$ cat src/rtl/updown_chk_pkg.sv
// -----------------------------------------------------------------------------
// updown_chk_pkg
//
// Shared definitions for the up/down counter checker:
//   - chk_state_t      : checker FSM states (IDLE, SYNC, TRACK, LOCK)
//   - ERR_CNT_MAX      : saturation value of the mismatch counter
//   - DEFAULT_WIDTH    : default width of the observed count bus
//   - DEFAULT_LOCK_CNT : default number of consecutive good steps to lock
// -----------------------------------------------------------------------------
package updown_chk_pkg;

    typedef enum logic [1:0] {
        IDLE  = 2'd0,   // held in reset
        SYNC  = 2'd1,   // capturing a fresh reference, no check
        TRACK = 2'd2,   // checking, not yet locked
        LOCK  = 2'd3    // checking, locked
    } chk_state_t;

    localparam int ERR_CNT_MAX      = 255;
    localparam int DEFAULT_WIDTH    = 8;
    localparam int DEFAULT_LOCK_CNT = 4;

endpackage : updown_chk_pkg

$ cat src/rtl/updown_chk_satcnt.sv
// -----------------------------------------------------------------------------
// updown_chk_satcnt
//
// 8-bit saturating incrementer with synchronous clear. Holds at ERR_CNT_MAX
// once reached; clear has priority over increment.
//
// Ports:
//   clk  in   clock
//   clr  in   synchronous clear (active high)
//   inc  in   increment request for this cycle
//   cnt  out  current count value
// -----------------------------------------------------------------------------
module updown_chk_satcnt
    import updown_chk_pkg::*;
(
    input  logic       clk,
    input  logic       clr,
    input  logic       inc,
    output logic [7:0] cnt
);

    localparam logic [7:0] CNT_MAX = 8'(ERR_CNT_MAX);

    logic [7:0] cnt_reg;
    logic [7:0] cnt_next;

    always_comb begin
        cnt_next = cnt_reg;
        if (inc && (cnt_reg != CNT_MAX)) begin
            cnt_next = cnt_reg + 8'd1;
        end
    end

    always_ff @(posedge clk) begin
        if (clr) begin
            cnt_reg <= '0;
        end else begin
            cnt_reg <= cnt_next;
        end
    end

    assign cnt = cnt_reg;

endmodule : updown_chk_satcnt

$ cat config.mk
export PLATFORM = asap7
export DESIGN_NAME = updown_chk_satcnt
export DESIGN_NICKNAME = d
export VERILOG_FILES = /design/src/rtl/updown_chk_pkg.sv /design/src/rtl/updown_chk_satcnt.sv
export SDC_FILE = /design/constraint.sdc
export NUM_CORES = 1
export LEC_CHECK = 0
export BUFFER_PORTS_ARGS = -buffer_cell BUFx2_ASAP7_75t_R
export CAP_MARGIN = 20
export CORE_MARGIN = 2
export CORE_UTILIZATION = 30
export CORNER = TC
export CTS_CLUSTER_SIZE = 28
export DETAILED_ROUTE_END_ITERATION = 7
export PLACE_DENSITY_LB_ADDON = 0.12
export SLEW_MARGIN = 10
export SYNTH_ARGS = -nofsm -noshare
export SYNTH_HDL_FRONTEND = slang
export SYNTH_SLANG_ARGS = --single-unit
$ cat constraint.sdc
# times in ps, capacitances in fF
create_clock -name clk -period 600 [get_ports clk]
set_input_delay 120 -clock clk [delete_from_list [all_inputs] [get_ports clk]]
set_output_delay 120 -clock clk [all_outputs]
set_load 3 [all_outputs]
==> results of run 1 <==
## area by class of cell
type,count,area [sq um]
Fill cell,97,9.72
Multi-Input combinational cell,26,2.74
Sequential cell,8,2.33
Tap cell,30,0.875
Timing Repair Buffer,10,0.729
Inverter,10,0.437
Clock buffer,3,0.219
## power by group through the flow
| stage | sequential [mW] | clock (mW) | combinational (mW) |
|---|---|---|---|
| floorplan | 0.0170 | 0 | 0.00185 |
| global placement | 0.0173 | 0 | 0.00248 |
| detailed placement | 0.0173 | 0 | 0.00250 |
| CTS | 0.0169 | 0.0104 | 0.00250 |
| global route | 0.0169 | 0.0111 | 0.00261 |
| finish | 0.0169 | 0.0102 | 0.00245 |
## metal layers
layer	part of all wire (%)	up-vias	global-route usage [%]	wire, um
M1	-	176	-	-
M2	34	218	3.96	38
M3	50	20	4.53	56
M4	8.0	12	1.98	9
M5	7.1	0	1.03	8
M6	0	0	0	0
M7	0	-	0	0
## how the worst max path moves through the flow
stage | startpoint | end | cells past startpoint
after floorplan | inc | cnt[6] | 4
after global placement | inc | cnt[6] | 5
after detailed placement | inc | cnt[6] | 5
after CTS | cnt[1] | cnt[1] | 2
after global routing | cnt[1] | cnt[1] | 2
final | cnt[5] | cnt[5] | 2
## kinds of logic after synthesis
family | count (synthesis)
simple gates | 16
buf+inv | 11
flops | 8
compound gates | 9
xor+xnor | 1
## worst max-delay path, delay by kind of cell (launching register included)
kind                   cells  cell delay, ps
DFF                        1              69
buffers and inverters      2              47
## through the flow
step           cell area (sq um)  worst slack (ps)  hold WS (ps)
2_1_floorplan               5.58               354          53.6
3_3_place_gp                7.12               323          57.8
3_5_place_dp                7.12               323          57.6
4_1_cts                     7.33               326          58.2
5_1_grt                     7.33               320          60.7
6_report                    7.33               326          58.0
## cells in the final DEF, fill, tap and decap left out, drive strengths merged
master and count:
OR3 2, AOI211 2, AO21 2, AND2 2, XNOR2 1, OR4 4
AND3 2, BUF 13, NOR2 4, INV 10, OAI21 1, OA211 3
NAND2 1, AOI21 1, AND4 1, DFFHQN 8
==> impl_metrics.csv, run 1 <==
group,metric,value,unit
pwr,leakagePower,6.02,nW
routing,avgViaCountPerCell,4.90,
yosys,synth_fp_nets,48,
yosys,synth_top_area_share,41.8,%
timing,relSlewSlack,81.1,%
cells_and_area,utilization,43.0,%
yosys,synthArstFlopShare,0,%
status,status,"finished, final reports clean",
clock_tree,worstSkewPairLatency,37,ps
place,dp_cells,84,
cells_and_area,syn_to_final_growth,31.3,%
critical_path,path_cells,"INVx1, BUFx2",
clock_tree,clockRootBuffer,"BUFx2",
timing,fin_setup_tns,0,ps
pwr,max-vdd-ir-drop,1.05,mV
critical_path,cp-end-kind,"primary output",
pwr,comb_power_share,8.3,%
critical_path,path_max_fanout,5,
timing,setup_viol,0,
timing,maxSlewViolCount,0,
clock_tree,cts_buffers,3,
die,start_util,32.7,%
clock_tree,cts_tree,"built",
yosys,synthTopCellsByCount,"INVx1 (10), DFFHQNx1 (8), NOR2x1 (4), OR4x1 (4), OA211x2 (3)",
pwr,power.total,0.0295,mW
global_routing,grt_start_max_net_pins,8,
critical_path,r2r_cells,4,
global_routing,track_usage,2.34,%
critical_path,arrival,154,ps
pwr,clkPwrFrac,34.5,%
clock_tree,h-tree-depth,1,
critical_path,r2r-start,"cnt[3]",
clock_tree,cts_buffer_depth,2,
yosys,yosys.area_share.simple,26.4,%
cells_and_area,largest_reg_flops,8,
yosys,ys_seq_elements,8,
die,num_rows,15,
die,die_x,8.31,um
yosys,synth_compound_area_share,19.8,%
clock_tree,ctsResizeCount,0,
place,place_congestion,0.471,
routing,final_antenna_net_count,0,
yosys,synth_comb_area_leader,"simple AND/OR/NAND/NOR gates",
die,dieArea,69.1,sq um
global_routing,overflow,0,
place,numPortBuffers,10,
critical_path,r2r-end,"cnt[6]",
yosys,syn_inst,45,
hold_path,whs_endpoint,"cnt[7]",
pwr,swShare,23.8,%
yosys,synth_xor_xnor_area_share,2.87,%
critical_path,start_kind,"register",
global_routing,grt_pass1_vias,436,
yosys,synth_ff_type,"DFFHQNx1",
routing,vias,426,
die,core-area,17.1,sq um
die,ios,11,
critical_path,r2r_slack,367,ps
routing,drt_first_iter_violations,13,
yosys,avgSynthCellArea,0.124,sq um
routing,finalWirelength,112,um
critical_path,max_stage_delay,69,ps
clock_tree,path_clk_slew,15,ps
critical_path,critPathKind,"register to primary output",
pwr,p_sw,0.00700,mW
routing,dr.pass1.iters,2,
global_routing,grt_pass1_wl,192,um
clock_tree,hold_buffers,0,
cells_and_area,diodes,0,
pwr,pwr_density_cell,4020,mW/mm^2
clock_tree,cts_sinks,8,
pwr,intPower,0.0225,mW
yosys,synth_area,5.58,sq um
hold_path,min_path_cells,1,
die,die_h,8.31,um
place,hpwl,91,um
timing,rsz0062_at_grt,"no",
cells_and_area,drive_gt1_share,33.3,%
yosys,seq_area_frac_synth,41.8,%
clock_tree,postCtsSetupBuffers,0,
yosys,yosys-top-cells-area,"DFFHQNx1 (42%), INVx1 (7.8%), OR4x1 (7.3%)",
timing,period_needed,274,ps
hold_path,hp-start,"cnt[7]",
timing,max_freq,3650,MHz
yosys,yosysWarnings,1,
cells_and_area,final_cells,87,
timing,clock_skew,1.76,ps
critical_path,cp.required,480,ps
yosys,yosysTopAreaCell,"DFFHQNx1",
hold_path,hold_class,"register to register",
yosys,synth_most_common_cell,"INVx1",
yosys,synth_cell_types,16,
yosys,synthAdderAreaFrac,0,%
run,maxCapViolCount,0,
timing,hold_viol_final,0,
timing,worstMarginPinSlew,60.6,ps
cells_and_area,fin_nets,62,
critical_path,cp_slowest_cell,"DFFHQNx1",
timing,post-route-period-util,45.6,%
pwr,seqPwrFrac,57.2,%
routing,wl_per_cell,1.29,um
routing,drc,0,
Note: power is estimated with default switching activity, not from simulation.
==> inputs of run 2 (changes only) <==
==> constraint.sdc (replaced) <==
# times in ps, capacitances in fF
create_clock -name clk -period 230 [get_ports clk]
set_input_delay 46 -clock clk [delete_from_list [all_inputs] [get_ports clk]]
set_output_delay 46 -clock clk [all_outputs]
set_load 3 [all_outputs]
==> run 2 against run 1 <==
Compared with the run above: largest cell class unchanged; utilization rose by 2.1 points; non-clock buffer count grew 4; sequential share of layout area fell by 1.4 points; clock power rose to 2.7 times the previous value; register-to-register slack worse by 350 ps; die area stayed put; cell count increased by 4.6%; via count increased by 5.9%; highest routed layer unchanged; clock-buffer cell count did not move; worst setup slack worse by 310 ps; largest power group unchanged; first-iteration DRC count is 23% higher.
==> impl_metrics.csv, run 2 (synthesis results as in run 1) <==
group,metric,value,unit
routing,vias,451,
critical_path,r2r-end,"cnt[6]",
timing,fin_setup_tns,0,ps
critical_path,cp_slowest_cell,"DFFHQNx1",
cells_and_area,stdcell_area,7.68,sq um
cells_and_area,fin_nets,66,
die,ios,11,
routing,top_layer_used,"M5",
routing,drt-m2-wl,45,um
status,status,"finished, final reports clean",
critical_path,crit_buf_inv,0,
clock_tree,cts_buffers,3,
routing,final_antenna_net_count,0,
cells_and_area,layout_commonest_cell,"BUFx2",
place,numPortBuffers,10,
clock_tree,cts_buffer_depth,2,
timing,relSlewSlack,80.0,%
timing,rsz0062_at_grt,"no",
global_routing,grt_start_max_net_pins,8,
critical_path,cp.required,265,ps
pwr,p_sw,0.0199,mW
clock_tree,h-tree-depth,1,
routing,drc,0,
pwr,seqPwrFrac,55.8,%
timing,hold_viol_final,0,
global_routing,grt_pass1_wl,202,um
place,place_congestion,0.470,
routing,m4_length,7,um
timing,post-route-period-util,93.0,%
critical_path,arrival,248,ps
hold_path,min_path_cells,2,
cells_and_area,diodes,0,
place,place_ws,15.8,ps
die,die_h,8.31,um
routing,m3WireLength,58,um
timing,worstMarginPinSlew,64.1,ps
hold_path,whs_endpoint,"cnt[7]",
critical_path,crit_path_frequent_cell,"OR3x1",
clock_tree,clockRootBuffer,"BUFx2",
critical_path,r2r_slack,16,ps
pwr,comb_power_share,8.6,%
pwr,clkPwrFrac,35.6,%
die,start_util,32.7,%
cells_and_area,nFillCells,100,
pwr,intPower,0.0587,mW
clock_tree,cts_sinks,8,
global_routing,track_usage,2.41,%
critical_path,path_cells,"OR3x1, OR4x1, OR3x1, OA211x2",
die,core-area,17.1,sq um
routing,dr.pass1.iters,2,
cells_and_area,syn_to_final_growth,37.6,%
hold_path,hold_class,"input pin to register",
critical_path,cp_top_family,"simple AND/OR/NAND/NOR gates",
place,hpwl,97.9,um
global_routing,overflow,0,
critical_path,max_stage_delay,58,ps
clock_tree,ctsResizeCount,0,
timing,setup_viol,0,
clock_tree,cts_tree,"built",
pwr,pwr_density_cell,10200,mW/mm^2
run,maxCapViolCount,0,
critical_path,cp-end-kind,"register",
timing,max_freq,4680,MHz
critical_path,start_kind,"register",
pwr,max-vdd-ir-drop,1.84,mV
clock_tree,path_clk_slew,16,ps
pwr,swShare,25.3,%
routing,drt_first_iter_violations,16,
place,place_area,7.46,sq um
cells_and_area,utilization,45.0,%
clock_tree,hold_buffers,0,
pwr,leakagePower,6.85,nW
routing,wl_per_cell,1.34,um
cells_and_area,final_cell_mix,"BUFx2 (13), INVx1 (10), DFFHQNx1 (8)",
cells_and_area,largest_reg_flops,8,
die,die_x,8.31,um
timing,maxSlewViolCount,0,
critical_path,path_max_fanout,3,
global_routing,grt_pass1_vias,452,
timing,clock_skew,1.93,ps
die,num_rows,15,
timing,worst_hold_slack,26.2,ps
die,dieArea,69.1,sq um
cells_and_area,drive_gt1_share,37.7,%
clock_tree,worstSkewPairLatency,38,ps
routing,avgViaCountPerCell,4.96,
routing,finalWirelength,122,um
critical_path,r2r_cells,4,
critical_path,critPathKind,"register to register",
timing,period_needed,214,ps
hold_path,hp-start,"clr",
critical_path,r2r-start,"cnt[4]",
timing,worst_slack,16.2,ps
clock_tree,postCtsSetupBuffers,0,
run 2: changes by cell type in the layout (fill, tap and decap cells not counted), sizes merged:
cell / before / now
BUF: 13 / 17
run 2: through the flow:
stage               std cells  power [mW]
CTS                        91      0.0783
global route               91      0.0800
global placement           88      0.0520
finish                     91      0.0786
floorplan                  45      0.0492
detailed placement         88      0.0520
run 2: area by class of cell:
| class | instances | area (sq um) | area share (%) |
|---|---|---|---|
| Sequential cell | 8 | 2.33 | 30.4 |
| Clock buffer | 3 | 0.219 | 2.85 |
| Inverter | 10 | 0.437 | 5.69 |
| Multi-Input combinational cell | 26 | 2.74 | 35.7 |
| Tap cell | 30 | 0.875 | 11.4 |
| Timing Repair Buffer | 14 | 1.08 | 14.0 |
run 2: power by group through the flow:
| stage | clock (mW) | sequential (mW) | combinational, mW |
|---|---|---|---|
| 2_1_floorplan | 0 | 0.0444 | 0.00481 |
| 3_3_place_gp | 0 | 0.0452 | 0.00681 |
| 3_5_place_dp | 0 | 0.0452 | 0.00678 |
| 4_1_cts | 0.0276 | 0.0439 | 0.00680 |
| 5_1_grt | 0.0290 | 0.0439 | 0.00714 |
| 6_report | 0.0280 | 0.0439 | 0.00673 |
run 2: worst max path at each step:
stage	from	to	slack, ps	cells after the start
final	cnt[4]	cnt[6]	16	4
after global routing	cnt[4]	cnt[6]	11	4
after CTS	cnt[4]	cnt[6]	16	4
after detailed placement	cnt[6]	cnt[0]	16	4
after global placement	cnt[4]	cnt[6]	18	4
after floorplan	cnt[3]	cnt[6]	8	4
run 2: routing by layer:
layer / up-vias / track usage, %
M6: 0 / 0
M5: 0 / 1.64
M7: - / 0
M2: 232 / 4.57
M3: 22 / 4.40
M1: 184 / -
M4: 13 / 1.26
